**config.mk**
```make
export PLATFORM = asap7
export DESIGN_NAME = instr_fetch_queue
export DESIGN_NICKNAME = d
export VERILOG_FILES = /design/src/rtl/fetch_pkg.sv /design/src/rtl/fetch_fifo.sv /design/src/rtl/instr_fetch_queue.sv
export SDC_FILE = /design/constraint.sdc
export NUM_CORES = 1
export LEC_CHECK = 0
export BUFFER_PORTS_ARGS = -buffer_cell BUFx2_ASAP7_75t_R
export CAP_MARGIN = 0
export CORE_MARGIN = 1.2
export CORE_UTILIZATION = 31
export CORNER = TC
export DETAILED_ROUTE_END_ITERATION = 10
export GPL_ROUTABILITY_DRIVEN = 0
export PLACE_DENSITY = 0.52
export SYNTH_ARGS = -nofsm -noshare
export SYNTH_HDL_FRONTEND = slang
export SYNTH_SLANG_ARGS = --single-unit
```
**constraint.sdc**
```tcl
# times in ps, capacitances in fF
create_clock -name clk_i -period 975 [get_ports clk_i]
set_input_delay 97.5 -clock clk_i [delete_from_list [all_inputs] [get_ports clk_i]]
set_output_delay 97.5 -clock clk_i [all_outputs]
set_load 0.5 [all_outputs]
```
**src/rtl/fetch_pkg.sv**
```systemverilog
// Shared types and constants for the instruction fetch front end.
package fetch_pkg;

  localparam logic [31:0] NOP_INSTR = 32'h00000013;
  localparam logic [31:0] PC_STEP   = 32'd4;

  typedef struct packed {
    logic [31:0] pc;
    logic [31:0] instr;
  } fetch_entry_t;

endpackage

```
**src/rtl/fetch_fifo.sv**
```systemverilog
// Circular FIFO of fetched {pc, instr} entries with push, pop and clear.
module fetch_fifo
  import fetch_pkg::*;
#(
  parameter int DEPTH = 4,
  localparam int CW = $clog2(DEPTH + 1)
) (
  input  logic         clk_i,
  input  logic         rst_i,
  input  logic         push_i,
  input  fetch_entry_t push_data_i,
  input  logic         pop_i,
  input  logic         clear_i,
  output fetch_entry_t head_o,
  output logic [CW-1:0] count_o
);

  localparam int PW = (DEPTH > 1) ? $clog2(DEPTH) : 1;

  fetch_entry_t  mem_q [DEPTH];
  logic [PW-1:0] wr_ptr_q, wr_ptr_d;
  logic [PW-1:0] rd_ptr_q, rd_ptr_d;
  logic [CW-1:0] count_q, count_d;

  function automatic logic [PW-1:0] next_ptr(input logic [PW-1:0] ptr);
    return (ptr == PW'(DEPTH - 1)) ? '0 : ptr + PW'(1);
  endfunction

  always_comb begin
    wr_ptr_d = wr_ptr_q;
    rd_ptr_d = rd_ptr_q;
    count_d  = count_q;
    if (clear_i) begin
      wr_ptr_d = '0;
      rd_ptr_d = '0;
      count_d  = '0;
    end else begin
      if (push_i) wr_ptr_d = next_ptr(wr_ptr_q);
      if (pop_i)  rd_ptr_d = next_ptr(rd_ptr_q);
      case ({push_i, pop_i})
        2'b10:   count_d = count_q + CW'(1);
        2'b01:   count_d = count_q - CW'(1);
        default: count_d = count_q;
      endcase
    end
  end

  always_ff @(posedge clk_i or negedge rst_i) begin
    if (!rst_i) begin
      wr_ptr_q <= '0;
      rd_ptr_q <= '0;
      count_q  <= '0;
    end else begin
      wr_ptr_q <= wr_ptr_d;
      rd_ptr_q <= rd_ptr_d;
      count_q  <= count_d;
    end
  end

  always_ff @(posedge clk_i) begin
    if (push_i && !clear_i) mem_q[wr_ptr_q] <= push_data_i;
  end

  assign head_o  = mem_q[rd_ptr_q];
  assign count_o = count_q;

  // The credit scheme upstream must never let a response land in a full queue.
  a_no_push_when_full: assert property (@(posedge clk_i) disable iff (!rst_i)
    !(push_i && !pop_i && !clear_i && count_q == CW'(DEPTH)));

endmodule

```
**src/rtl/instr_fetch_queue.sv**
```systemverilog
// Fetch front end: owns the fetch PC, issues credit-limited requests and
// buffers in-order responses for IF/ID, with flush/redirect support.
module instr_fetch_queue
  import fetch_pkg::*;
#(
  parameter int          DEPTH    = 4,
  parameter logic [31:0] RESET_PC = 32'h00000000,
  localparam int CW = $clog2(DEPTH + 1)
) (
  input  logic        clk_i,
  input  logic        rst_i,
  input  logic        start_i,
  output logic        imem_req_o,
  output logic [31:0] imem_addr_o,
  input  logic        imem_gnt_i,
  input  logic        imem_rvalid_i,
  input  logic [31:0] imem_rdata_i,
  output logic        instr_valid_o,
  output logic [31:0] instr_o,
  output logic [31:0] pc_o,
  input  logic        stall_i,
  input  logic        flush_i,
  input  logic [31:0] flush_pc_i
);

  logic [31:0]   fetch_pc_q, fetch_pc_d;
  logic [31:0]   resp_pc_q, resp_pc_d;
  logic [CW-1:0] outstanding_q, outstanding_d;
  logic [CW-1:0] discard_q, discard_d;
  logic [CW-1:0] count;
  logic [CW:0]   in_use;
  logic          grant, push, pop;
  fetch_entry_t  push_entry, head;

  // Responses already destined for the bin do not hold a queue slot.
  assign in_use     = {1'b0, count} + {1'b0, outstanding_q} - {1'b0, discard_q};
  assign imem_req_o = rst_i && start_i && !flush_i && (in_use < (CW+1)'(DEPTH));
  assign imem_addr_o = fetch_pc_q;

  assign grant      = imem_req_o && imem_gnt_i;
  assign push       = imem_rvalid_i && !flush_i && (discard_q == '0);
  assign pop        = instr_valid_o && !stall_i && !flush_i;
  assign push_entry = '{pc: resp_pc_q, instr: imem_rdata_i};

  always_comb begin
    fetch_pc_d    = fetch_pc_q;
    resp_pc_d     = resp_pc_q;
    outstanding_d = outstanding_q;
    discard_d     = discard_q;
    if (flush_i) begin
      fetch_pc_d    = flush_pc_i;
      resp_pc_d     = flush_pc_i;
      outstanding_d = outstanding_q - CW'(imem_rvalid_i);
      discard_d     = outstanding_q - CW'(imem_rvalid_i);
    end else begin
      if (grant) fetch_pc_d = fetch_pc_q + PC_STEP;
      case ({grant, imem_rvalid_i})
        2'b10:   outstanding_d = outstanding_q + CW'(1);
        2'b01:   outstanding_d = outstanding_q - CW'(1);
        default: outstanding_d = outstanding_q;
      endcase
      if (imem_rvalid_i) begin
        if (discard_q != '0) discard_d = discard_q - CW'(1);
        else                 resp_pc_d = resp_pc_q + PC_STEP;
      end
    end
  end

  always_ff @(posedge clk_i or negedge rst_i) begin
    if (!rst_i) begin
      fetch_pc_q    <= RESET_PC;
      resp_pc_q     <= RESET_PC;
      outstanding_q <= '0;
      discard_q     <= '0;
    end else begin
      fetch_pc_q    <= fetch_pc_d;
      resp_pc_q     <= resp_pc_d;
      outstanding_q <= outstanding_d;
      discard_q     <= discard_d;
    end
  end

  fetch_fifo #(.DEPTH(DEPTH)) u_fifo (
    .clk_i       (clk_i),
    .rst_i       (rst_i),
    .push_i      (push),
    .push_data_i (push_entry),
    .pop_i       (pop),
    .clear_i     (flush_i),
    .head_o      (head),
    .count_o     (count)
  );

  assign instr_valid_o = (count != '0);
  assign instr_o       = instr_valid_o ? head.instr : NOP_INSTR;
  assign pc_o          = instr_valid_o ? head.pc    : 32'h0;

endmodule
```
Word-level counts from Yosys, hierarchy flattened
Memories as Yosys holds them, arrays and structs flattened. Index checks and enable logic that the tools add are counted.

Register bits: 77. Bits in writable memories: 256. Input port bits: 71. Output and inout bits: 98. Memories kept: 1.

Add/subtract/negate cells: 12. Magnitude comparators: 1. Eq/ne operators: 7. Muxes and demuxes: 22. Reductions and logical operators: 23.

Memory list: u_fifo.mem_q (words 4, width 64, read ports 1, clocked after Yosys merged registers in 0, write ports 1, RTL line fetch_fifo.sv:20) `fetch_entry_t mem_q [DEPTH];`.

Operators by type and width (count): $mux 32 (7); $add 32x3->32 const B (2); $mux 3 (5); $mux 2 (6); $pmux 3 s2 (2); $reduce_bool 3->1 (4); $reduce_bool 2->1 (5); $logic_and 1x1->1 (9); $sub 3x1->3 const B (3); $eq 2x2->1 const B (4); $add 3x1->3 const B (2); $add 2x1->2 const B (2); $add 3x3->4 (1); $eq 2x1->1 const B (2); $lt 4x3->1 const B (1); $reduce_and 2->1 (2); $sub 4x3->4 (1); $logic_not 3->1 (1); $sub 3x1->3 (1); $logic_not 1->1 (2); $mux 1 (2); $ne 2x2->1 const B (1).

Depth between registers and ports, before layout
Gate-level depths: netlist of run 1.

Depth after elaboration: 8. Gate-level depth with buffers: 15.

By module
Synthesis of run 1 repeated with hierarchy kept, for this count alone.

Cells, all modules: 1947. Area total of the unflattened synthesis: 250.674 sq um.

By module, submodules not included: fetch_fifo (times used 1, cells each 1360, area an instance 178.168 sq um); instr_fetch_queue (times used 1, cells each 587, area an instance 72.506 sq um).

Worst setup path after synthesis of run 1
No wires, ideal clock.

Path type: reg-to-reg. From: register u_fifo.count_q[1] (netlist: u_fifo.count_o[1]). To: register outstanding_q[1]. Library setup time: 21.7 ps. Data arrival time: 524.8 ps. Required time: 953.3 ps. Setup slack: 428.5 ps. Stages on the path, launching flop included: 14. Clock period less this slack: 546.5 ps. Cell sequence: DFFASRHQNx1 > FAx1 > AO21x1 > AO21x1 > FAx1 > XNOR2x2 > OR5x1 > BUFx2 > BUFx2 > AND2x2 > FAx1 > OR4x1 > AND4x1 > NAND2x1.

Word-level cells in the longest chain between the ends: 8. Elaborated cells on any way between the ends: 10. Classes of those cells: 2 x add/sub; 1 x order compare; 2 x eq/ne; 2 x mux; 3 x reduce/logical.

RTL lines: from (decl) (RTL line fetch_fifo.sv:23) `logic [CW-1:0] count_q, count_d;`; from (signal assigned) (RTL line fetch_fifo.sv:56) `count_q <= count_d;`; $add 3x3->4 * (RTL line instr_fetch_queue.sv:36) `assign in_use = {1'b0, count} + {1'b0, outstanding_q} - {1'b0, discard_q};`; $sub 4x3->4 * (RTL line instr_fetch_queue.sv:36); $lt 4x3->1 * (RTL line instr_fetch_queue.sv:37) `assign imem_req_o = rst_i && start_i && !flush_i && (in_use < (CW+1)'(DEPTH));`; $logic_and 1x1->1 * (RTL line instr_fetch_queue.sv:37); $logic_and 1x1->1 * (RTL line instr_fetch_queue.sv:40) `assign grant = imem_req_o && imem_gnt_i;`; $eq 2x1->1 / $eq 2x2->1 (equally long branches) (RTL line instr_fetch_queue.sv:57) `case ({grant, imem_rvalid_i})`; $pmux 3 s2 (RTL line instr_fetch_queue.sv:57); $mux 3 (RTL line instr_fetch_queue.sv:50) `if (flush_i) begin`; to (signal assigned) (RTL line instr_fetch_queue.sv:78) `outstanding_q <= outstanding_d;`; to (decl) (RTL line instr_fetch_queue.sv:28) `logic [CW-1:0] outstanding_q, outstanding_d;`.

Mark *: on every way between the ends. The rest lies on a longest branch, timed or not. A chain may end at the register's enable or synchronous reset.

Worst setup path in the final report of run 1
Ends and elaborated chain as after synthesis.

==> flow_summary.ini, run 1 <==
[grt]
grt_pass1_vias = 15083
track_usage = 0.0712
grt_max_degree = 174
grt_overflow_total = 0
grt_pass1_wl_um = 8490

[sta]
min_period_ps = 586
fin_skew_ps = 10.9
max_slew.worst_pin.slew_ps = 328
drv_slew = 23
min_period_over_period = 0.602
hold_viol_final = 0
slew_headroom = -0.0251
setup_viol = 0
final.setup.tns_ps = 0
rsz0062_at_grt = no
fmax_ghz = 1.71

[clock_network]
cts_setup_buffers = 0
clock_path_buffers = 3
hold_buffers = 0
tritoncts = built
cts_buffers = 21
clock-sinks = 331
clock_latency_ps = 96
clock-root-buffer = BUFx8
cts_resized = 0
htreeDepth = 1
clk_pin_slew_worst_paths_ps = 19

[worst_setup_path]
cp-start-kind = flip-flop
path_common_cell = FAx1
critPathSlowestCell = OR5x1
cp_slowest_stage_delay_ps = 97
cp_max_fo = 17
end_kind = flip-flop
crit_required_ps = 1047
worstSetupPathType = flip-flop to flip-flop
cp_top_family = simple AND/OR/NAND/NOR gates
crit_arrival_ps = 659
cp_num_buf_inv = 0
worstPathCellList = FAx1, AO21x1, AO21x1, FAx1, XNOR2x2, OR5x1, AND2x2, FAx1, OR4x1, AND4x1, NAND2x1

[pwr]
cellPowerDensity_mw_per_mm2 = 5450
cellLeakagePower_uw = 0.240
ir_worst_vdd_mv = 1.45

[routing]
drt-m2-wl_um = 2470
wl_m3_um = 2580
antenna_left = 0
wl_m4_um = 396
dr.pass1.iters = 4
vias = 16453
viasPerCell = 7.27
drtIter0Drc = 432
wl_per_cell_um = 2.46
wirelength_um = 5560
drcViolationCount = 0

[placed_design]
hpwlAfterDp_um = 3450
portBuffers = 168

[final_layout]
syn2layout_area_growth_pct = 9.72
multiInputGateArea_um2 = 118
final_layout_size_suffix_gt1_frac = 0.356
num-nets-final = 2067
antenna_cells = 0
seq_area_um2 = 103
fillCellCount = 3662
fin_util = 0.345

[yosys]
synth-seq-area-share = 0.428
yosysWarningCount = 1
syn_area_um2 = 241
synth.distinct_cells = 36
synth.avg_cell_area_um2 = 0.129
synth_flop_cell = DFFHQNx1
ys_ff_latch = 331
syn_inst = 1863
synthArstFlopShare = 0.227

[floorplanning]
core-area_um2 = 766
die_area_um2 = 917
die_w_um = 30.3
boundaryPins = 169
die_h_um = 30.3
start_util = 0.315
rows = 102

[run_status]
violations = slew limit
outcome = complete, but fails checks

[min_path]
hold_class = input pin to asynchronous set/reset pin

[run]
drv_cap = 0
## power by group
group	internal (µW)	switching (µW)
combinational	243	193
clock	194	157
sequential	574	82.1
total	1010	432
## registers in the layout, indices dropped and copies added (netlist names)
| register | cells |
|---|---|
| discard_q | 3 |
| resp_pc_q | 31 |
| outstanding_q | 3 |
| u_fifo.mem_q | 256 |
| u_fifo.wr_ptr_q | 2 |
| imem_addr_o | 31 |
| u_fifo.count_o | 3 |
| u_fifo.rd_ptr_q | 2 |
## final cells by class
type	instances	share of cell area
Clock buffer	29	0.0325
Tap cell	256	0.0282
Inverter	188	0.0313
Clock inverter	9	0.00402
Timing Repair Buffer	187	0.0566
Tie cell	75	0.0124
Sequential cell	331	0.390
Multi-Input combinational cell	1188	0.445
## layer usage
layer / GRT usage / vias up / share of wire
M4: 0.0188 / 98 / 0.071
M1: - / 6362 / -
M5: 0.0112 / 0 / 0.021
M7: 0 / - / 0
M2: 0.177 / 9306 / 0.44
M3: 0.139 / 687 / 0.46
M6: 0 / 0 / 0
## kinds of logic after synthesis
logic type,Yosys count,synth area share
flops,331,0.428
compound gates,566,0.244
buf+inv,343,0.0836
simple gates,582,0.217
xor+xnor,36,0.0239
other cells,1,0.000181
fa+ha+maj,4,0.00339
## through the flow
stage / cell area [µm²] / setup slack (ps) / cells / hold slack [ps] / power [µW]
floorplan: 244 / 429 / 1937 / 52.1 / 1030
global placement: 254 / 399 / 2223 / 53.1 / 1100
detailed placement: 254 / 395 / 2223 / 53.7 / 1110
CTS: 264 / 385 / 2261 / 20.8 / 1450
global route: 265 / 372 / 2263 / 20.2 / 1490
finish: 265 / 389 / 2263 / 22.1 / 1440
## cells in the mapped netlist (4+ instances only)
cell | n | area (µm²)
DFFHQNx1 | 256 | 74.6
NAND2x1 | 218 | 19.1
INVx1 | 188 | 8.22
AO21x1 | 181 | 15.8
AND2x2 | 149 | 13.0
OA21x2 | 140 | 14.3
OA211x2 | 138 | 16.1
BUFx2 | 134 | 9.77
DFFASRHQNx1 | 75 | 28.4
NOR2x1 | 75 | 6.56
AOI21x1 | 62 | 7.23
OR3x1 | 41 | 3.59
OR4x1 | 30 | 3.06
XNOR2x2 | 28 | 4.49
OAI21x1 | 26 | 3.03
OR2x2 | 20 | 1.75
AND3x1 | 17 | 1.49
BUFx3 | 13 | 1.14
OR5x1 | 12 | 1.40
AND4x1 | 10 | 1.02
AO32x1 | 10 | 1.17
XOR2x2 | 8 | 1.28
AND5x1 | 4 | 0.467
AO221x1 | 4 | 0.583
BUFx4f | 4 | 0.467
FAx1 | 4 | 0.816
## worst paths after layout
| path | start | to | slack, ps | cells after the start |
|---|---|---|---|---|
| max | u_fifo.count_o[1] | outstanding_q[1] | 389 | 11 |
| min | rst_i | imem_addr_o[27] | 22 | 1 |
| max reg2reg | u_fifo.count_o[1] | outstanding_q[1] | 389 | 11 |
| min reg2reg | u_fifo.mem_q[2][55] | u_fifo.mem_q[2][55] | 53 | 1 |
| max in group asynchronous | rst_i | resp_pc_q[3] | 794 | 2 |
| min in group clk_i | flush_pc_i[31] | resp_pc_q[31] | 25 | 3 |
## cell usage in the layout, fill, tap and decap left out, drive strengths merged, types with 3 or more instances in the layout
master | netlist | final
OR5 | 12 | 12
FA | 4 | 4
NOR3 | 3 | 3
AND2 | 149 | 149
DFFHQN | 256 | 256
XNOR2 | 28 | 28
AOI21 | 62 | 62
AND5 | 4 | 4
AND4 | 10 | 10
TIEHI | 1 | 75
DFFASRHQN | 75 | 75
OR3 | 43 | 43
AND3 | 17 | 17
XOR2 | 8 | 8
OA21 | 140 | 140
NAND2 | 218 | 218
AO221 | 4 | 4
NOR2 | 75 | 75
OR2 | 20 | 20
AO32 | 10 | 10
OA211 | 138 | 138
OAI21 | 26 | 26
AO21 | 181 | 181
BUF | 155 | 216
OR4 | 30 | 30
INV | 188 | 196
Note: power is estimated with default switching activity, not from simulation.
==> run 2: changes to the inputs <==
==> constraint.sdc (replaced) <==
# times in ps, capacitances in fF
create_clock -name clk_i -period 560 [get_ports clk_i]
set_input_delay 56 -clock clk_i [delete_from_list [all_inputs] [get_ports clk_i]]
set_output_delay 56 -clock clk_i [all_outputs]
set_load 0.5 [all_outputs]
==> run 2 against run 1 <==
  * The run ends with hold timing unresolved
  * Die area unchanged
  * Register-to-register slack worse by 330 ps
  * Wire length rose by 1.8%
  * First-iteration DRC count decreased by 35%
  * Non-clock buffer count up 84
  * Largest cell class unchanged
==> flow_summary.ini, run 2 (synthesis results as in run 1) <==
[routing]
wl_m4_um = 398
wirelength_um = 5660
drtIter0Drc = 281
drt-m2-wl_um = 2450
viasPerCell = 7.13
drcViolationCount = 0
vias = 16728
wl_m3_um = 2700
dr.pass1.iters = 4
antenna_left = 0
wl_per_cell_um = 2.41

[sta]
min_period_over_period = 0.901
slew_headroom = 0.291
hold_viol_final = 2
fin_skew_ps = 9.99
min_period_ps = 505
final.setup.tns_ps = 0
fmax_ghz = 1.98
setup_ws_ps = 55.2
rsz0062_at_grt = no
setup_viol = 0
drv_slew = 0
hold_slack_ps = -0.717
max_slew.worst_pin.slew_ps = 227

[pwr]
cellPowerDensity_mw_per_mm2 = 9150
power_uw = 2460
switching_share = 0.301
p_switching_uw = 741
ir_worst_vdd_mv = 3.08
clock_power_share = 0.224
p_comb_frac = 0.312
pwr-share-seq = 0.464
p_int_uw = 1720
cellLeakagePower_uw = 0.243

[floorplanning]
die_h_um = 30.3
die_w_um = 30.3
core-area_um2 = 766
start_util = 0.315
boundaryPins = 169
rows = 102
die_area_um2 = 917

[grt]
track_usage = 0.0721
grt_max_degree = 100
grt_overflow_total = 0
grt_pass1_vias = 15530
grt_pass1_wl_um = 8610

[clock_network]
clock-sinks = 331
htreeDepth = 1
clock_path_buffers = 3
cts_buffers = 20
clock_latency_ps = 93
cts_setup_buffers = 0
clk_pin_slew_worst_paths_ps = 18
clock-root-buffer = BUFx8
tritoncts = built

[final_layout]
final_layout_size_suffix_gt1_frac = 0.381
largest_reg_flops = 256
num-nets-final = 2150
regMostFlops = u_fifo.mem_q
final_cell_mix = DFFHQNx1 (256), BUFx2 (244), NAND2x1 (218)
final_common_cell = DFFHQNx1
antenna_cells = 0
syn2layout_area_growth_pct = 11.6

[worst_setup_path]
path_common_cell = FAx1
crit_required_ps = 632
cp_slowest_stage_delay_ps = 67
cp_max_fo = 3
worstPathCellList = INVx1, FAx1, OA21x2, AO21x1, FAx1, XNOR2x2, OR5x1, AND2x2, FAx1, OR4x1, AND4x1, NAND2x1
cp-start-kind = flip-flop
critPathLaunch = discard_q[1]
worstSetupPathType = flip-flop to flip-flop
r2r-start = discard_q[1]
crit_arrival_ps = 577
critPathSlowestCell = DFFASRHQNx1
end_kind = flip-flop

[placed_design]
pre_cts_ws_ps = 58.4
portBuffers = 168
hpwlAfterDp_um = 3620

[min_path]
hold_class = input pin to asynchronous set/reset pin

[run_status]
outcome = complete, but fails checks
violations = hold timing

[run]
drv_cap = 0
==> run 2: changes by cell type in the layout (fill, tap and decap cells not counted), moves of 3 or more <==
cell / change
INVx3: -3
BUFx3: +11
BUFx2: +76
BUFx6f: +4
BUFx24: -5
==> run 2: worst paths after layout <==
check | cells past startpoint | slack (ps) | endpoint
worst max-delay path | 12 | 55 | outstanding_q[1]
worst min register to register | 1 | 53 | u_fifo.mem_q[2][39]
worst max register to register | 12 | 55 | outstanding_q[1]
worst min-delay path | 2 | -0.7 | imem_addr_o[20]
min in group clk_i | 4 | 5 | resp_pc_q[28]
max in group asynchronous | 2 | 514 | resp_pc_q[6]
==> run 2: cell type report <==
type	count	area, µm²
Fill cell	3678	497
Multi-Input combinational cell	1188	118
Sequential cell	331	103
Timing Repair Buffer	271	20.7
Inverter	188	8.27
Clock buffer	31	7.84
Tap cell	256	7.46
Tie cell	75	3.28
Clock inverter	5	0.612
==> run 2: power by group through the flow <==
stage	Sequential (µW)	Combinational, µW	Clock (µW)
final	1140	767	552
after global routing	1150	816	580
after CTS	1140	775	560
after detailed placement	1170	762	0
after global placement	1160	757	0
after floorplan	1140	656	0
==> run 2: worst max-delay path, delay by kind of cell (launching register included) <==
family / cells / cell delay [ps]
AOI/OAI and AO/OA: 2 / 54
xor gates and xnor gates: 1 / 43
buffers and inverters: 1 / 27
and+or+nand+nor: 5 / 151
adders and majority gates: 3 / 144
DFF: 1 / 67
==> run 2: metal layers <==
metal | share of wire | vias to the layer above | GRT usage
M7 | 0 | - | 0
M6 | 0 | 0 | 0
M5 | 0.018 | 0 | 0.00956
M4 | 0.070 | 90 | 0.0176
M3 | 0.48 | 716 | 0.147
M2 | 0.43 | 9395 | 0.176
M1 | - | 6527 | -
==> run 2: metrics by stage <==
| stage | std cells | util | instance area [µm²] |
|---|---|---|---|
| floorplan | 1937 | - | 244 |
| global placement | 2237 | 0.333 | 255 |
| detailed placement | 2237 | 0.333 | 255 |
| CTS | 2343 | 0.351 | 269 |
| global route | 2345 | 0.351 | 269 |
| finish | 2345 | 0.351 | 269 |
==> run 2: what timing repair did <==
item	in CTS	in global routing
hold buffers	70	2
gates resized for setup	0	0
hold endpoints to repair	121	2
==> run 3: changes to the inputs <==
--- a/config.mk
+++ b/config.mk
@@ -5,14 +5,18 @@
 export SDC_FILE = /design/constraint.sdc
 export NUM_CORES = 1
 export LEC_CHECK = 0
+export ABC_AREA = 1
 export BUFFER_PORTS_ARGS = -buffer_cell BUFx2_ASAP7_75t_R
 export CAP_MARGIN = 0
 export CORE_MARGIN = 1.2
 export CORE_UTILIZATION = 31
 export CORNER = TC
+export CTS_BUF_LIST = BUFx8_ASAP7_75t_R
 export DETAILED_ROUTE_END_ITERATION = 10
 export GPL_ROUTABILITY_DRIVEN = 0
 export PLACE_DENSITY = 0.52
 export SYNTH_ARGS = -nofsm -noshare
 export SYNTH_HDL_FRONTEND = slang
+export SYNTH_HIERARCHICAL = 1
+export SYNTH_MINIMUM_KEEP_SIZE = 0
 export SYNTH_SLANG_ARGS = --single-unit
==> run 3 against run 2 <==
  * Synthesized area increased by 10%
  * Synthesized cell count increased by 12%
  * Clock-buffer cell count increased by 17
  * Setup slack got worse by 19 ps
  * First-iteration DRC count increased by 6.4%
  * The run now ends clean
  * Cell count increased by 10%
  * Fmax decreased by 3.6%
  * Critical path type is now flip-flop to primary output
  * Clock power about the same
  * Sequential cell count unchanged
  * Global-route usage increased by 0.10 points
==> flow_summary.ini, run 3 <==
[yosys]
synth.avg_cell_area_um2 = 0.128
netlist_top_cells_count = OAI21x1 (423), INVx1 (298), DFFHQNx1 (256), AO21x1 (185), NAND2x1 (181)
syn_inst = 2082
synth.distinct_cells = 35
syn_area_um2 = 266
synth.top_cell.area_share = 0.281
synth_top_cells_by_area = DFFHQNx1 (28%), OAI21x1 (19%), DFFASRHQNx1 (11%), AO21x1 (6.1%), NAND2x1 (6.0%)
yosysWarningCount = 33
yosysMostFrequentCell = OAI21x1
synth-seq-area-share = 0.388
ys_ff_latch = 331
synth_largest_area_cell = DFFHQNx1
synth_flop_cell = DFFHQNx1
synthArstFlopShare = 0.227

[sta]
max_slew.worst_pin.slew_ps = 255
hold_viol_final = 0
rsz0062_at_grt = no
final.setup.tns_ps = 0
slew_headroom = 0.202
min_period_over_period = 0.935
drv_slew = 0
fmax_ghz = 1.91
setup_viol = 0
fin_skew_ps = 4.61
setup_ws_ps = 36.3
min_period_ps = 524

[worst_setup_path]
end_kind = primary output
critPathSlowestCell = BUFx3
crit_required_ps = 504
cp_top_family = buffers and inverters
crit_arrival_ps = 468
cp-start-kind = flip-flop
path_common_cell = AND2x2
cp_slowest_stage_delay_ps = 89
worstPathCellList = BUFx10, BUFx3, AND2x2, OAI22x1, AND2x2, BUFx2
cp_num_buf_inv = 3
worstSetupPathType = flip-flop to primary output
cp_max_fo = 160

[final_layout]
final_layout_size_suffix_gt1_frac = 0.232
final_cell_mix = OAI21x1 (423), INVx1 (309), DFFHQNx1 (256)
antenna_cells = 0
largest_reg_flops = 256
regMostFlops = u_fifo/mem_q
num-nets-final = 2370
fillCellCount = 4103
syn2layout_area_growth_pct = 9.98
final_common_cell = OAI21x1

[grt]
track_usage = 0.0731
grt_pass1_vias = 17115
use_m3 = 0.149
grt_use_m4 = 0.0190
grt_max_degree = 161
top_usage_layer = M2
grt_overflow_total = 0
use_m2 = 0.174
grt_pass1_wl_um = 9410

[pwr]
p_switching_uw = 820
cellPowerDensity_mw_per_mm2 = 8430
pwr-share-seq = 0.414
ir_worst_vdd_mv = 2.22
p_int_uw = 1650
cellLeakagePower_uw = 0.251
switching_share = 0.333
p_comb_frac = 0.361
clock_power_share = 0.224

[placed_design]
hpwlAfterDp_um = 4070
portBuffers = 168
pre_cts_ws_ps = 85.9

[routing]
drcViolationCount = 0
drtIter0Drc = 299
wl_per_cell_um = 2.37
viasPerCell = 6.88
dr.pass1.iters = 4
vias = 17815
antenna_left = 0
wirelength_um = 6120

[clock_network]
clock_latency_ps = 85
clock-root-buffer = BUFx8
cts_buffers = 42
htreeDepth = 2
clock-sinks = 331
cts_resized = 0
tritoncts = built
clk_pin_slew_worst_paths_ps = 16
clock_path_buffers = 3

[min_path]
hold_class = input pin to flip-flop

[floorplanning]
rows = 107
die_h_um = 31.7
boundaryPins = 169
die_w_um = 31.7
start_util = 0.315
core-area_um2 = 844
die_area_mm2 = 0.00100

[run_status]
outcome = finished, final reports clean

[run]
drv_cap = 0
## run 3: changes by cell type in the layout (fill, tap and decap cells not counted), sizes merged, moves of 40 or more
cell	before	now
OA211	138	1
NOR2	75	125
AOI21	62	22
INV	192	328
OA21	140	26
OAI22	1	64
OAI21	26	423
## run 3: metrics by stage
stage / std cells / hold WS, ps / utilization / area, µm² / total power, µW
floorplan: 2155 / 34.8 / - / 269 / 1740
global placement: 2483 / 50.3 / 0.332 / 280 / 1940
detailed placement: 2483 / 50.4 / 0.332 / 280 / 1940
CTS: 2588 / 0.348 / 0.347 / 292 / 2490
global route: 2588 / 1.25 / 0.347 / 292 / 2570
finish: 2588 / 8.48 / 0.347 / 292 / 2470
## run 3: logic make-up (layout without fill, tap and decap cells)
| family | count (synthesis) | in the layout | synth area share |
|---|---|---|---|
| adder cells (fa/ha/maj) | 4 | 4 | 0.00307 |
| AO/OA/AOI/OAI | 734 | 734 | 0.309 |
| XOR/XNOR | 33 | 33 | 0.0199 |
| buffers and inverters | 442 | 607 | 0.0962 |
| AND/OR/NAND/NOR | 536 | 536 | 0.184 |
| other | 2 | 75 | 0.000329 |
| flip-flops | 331 | 331 | 0.388 |
## run 3: power groups by stage
stage	clock, µW	combinational (µW)	sequential [µW]
final	553	891	1020
after global routing	589	949	1030
after CTS	563	906	1020
after detailed placement	0	901	1040
after global placement	0	893	1040
after floorplan	0	711	1030
## run 3: timing repair
item / 4_1_cts / 5_1_grt
endpoints found under the hold margin: 134 / 0
hold buffers: 36 / 0
setup buffers: 0 / 0
## run 3: worst register-to-register path: cells and delay by family, from the launching register on
family	cells	stage delay (ps)
buffers and inverters	5	81
flip-flops	1	64
adder cells (fa/ha/maj)	2	89
AO/OA/AOI/OAI	4	69
AND/OR/NAND/NOR	4	108
XOR/XNOR	1	42
## run 3: area by class of cell
| class | count | area [µm²] | area share |
|---|---|---|---|
| inverter | 307 | 13.7 | 0.0468 |
| tie | 75 | 3.28 | 0.0112 |
| clock inverter | 21 | 1.02 | 0.00349 |
| tap | 268 | 7.81 | 0.0267 |
| clock buffer | 48 | 8.40 | 0.0287 |
| multi-input combinational | 1307 | 137 | 0.469 |
| sequential | 331 | 103 | 0.352 |
| timing repair buffer | 231 | 18.0 | 0.0615 |
## run 3: per-layer routing
metal | routed length (µm) | vias to the layer above
M4 | 404 | 126
M1 | - | 7050
M7 | 0 | -
M2 | 2630 | 10020
M3 | 2950 | 619
M5 | 144 | 0
M6 | 0 | 0
## run 3: worst paths after layout
| kind | from | endpoint | slack, ps | depth (start not counted) |
|---|---|---|---|---|
| setup / recovery | u_fifo/rd_ptr_q[0] | pc_o[29] | 36 | 6 |
| hold reg to reg | u_fifo/mem_q[2][5] | u_fifo/mem_q[2][5] | 50 | 1 |
| hold / removal | flush_pc_i[1] | imem_addr_o[1] | 8 | 3 |
| setup reg to reg | u_fifo/count_o[2] | outstanding_q[2] | 88 | 16 |
| max in group asynchronous | rst_i | u_fifo/wr_ptr_q[1] | 436 | 3 |
| min in group asynchronous | rst_i | imem_addr_o[18] | 11 | 2 |
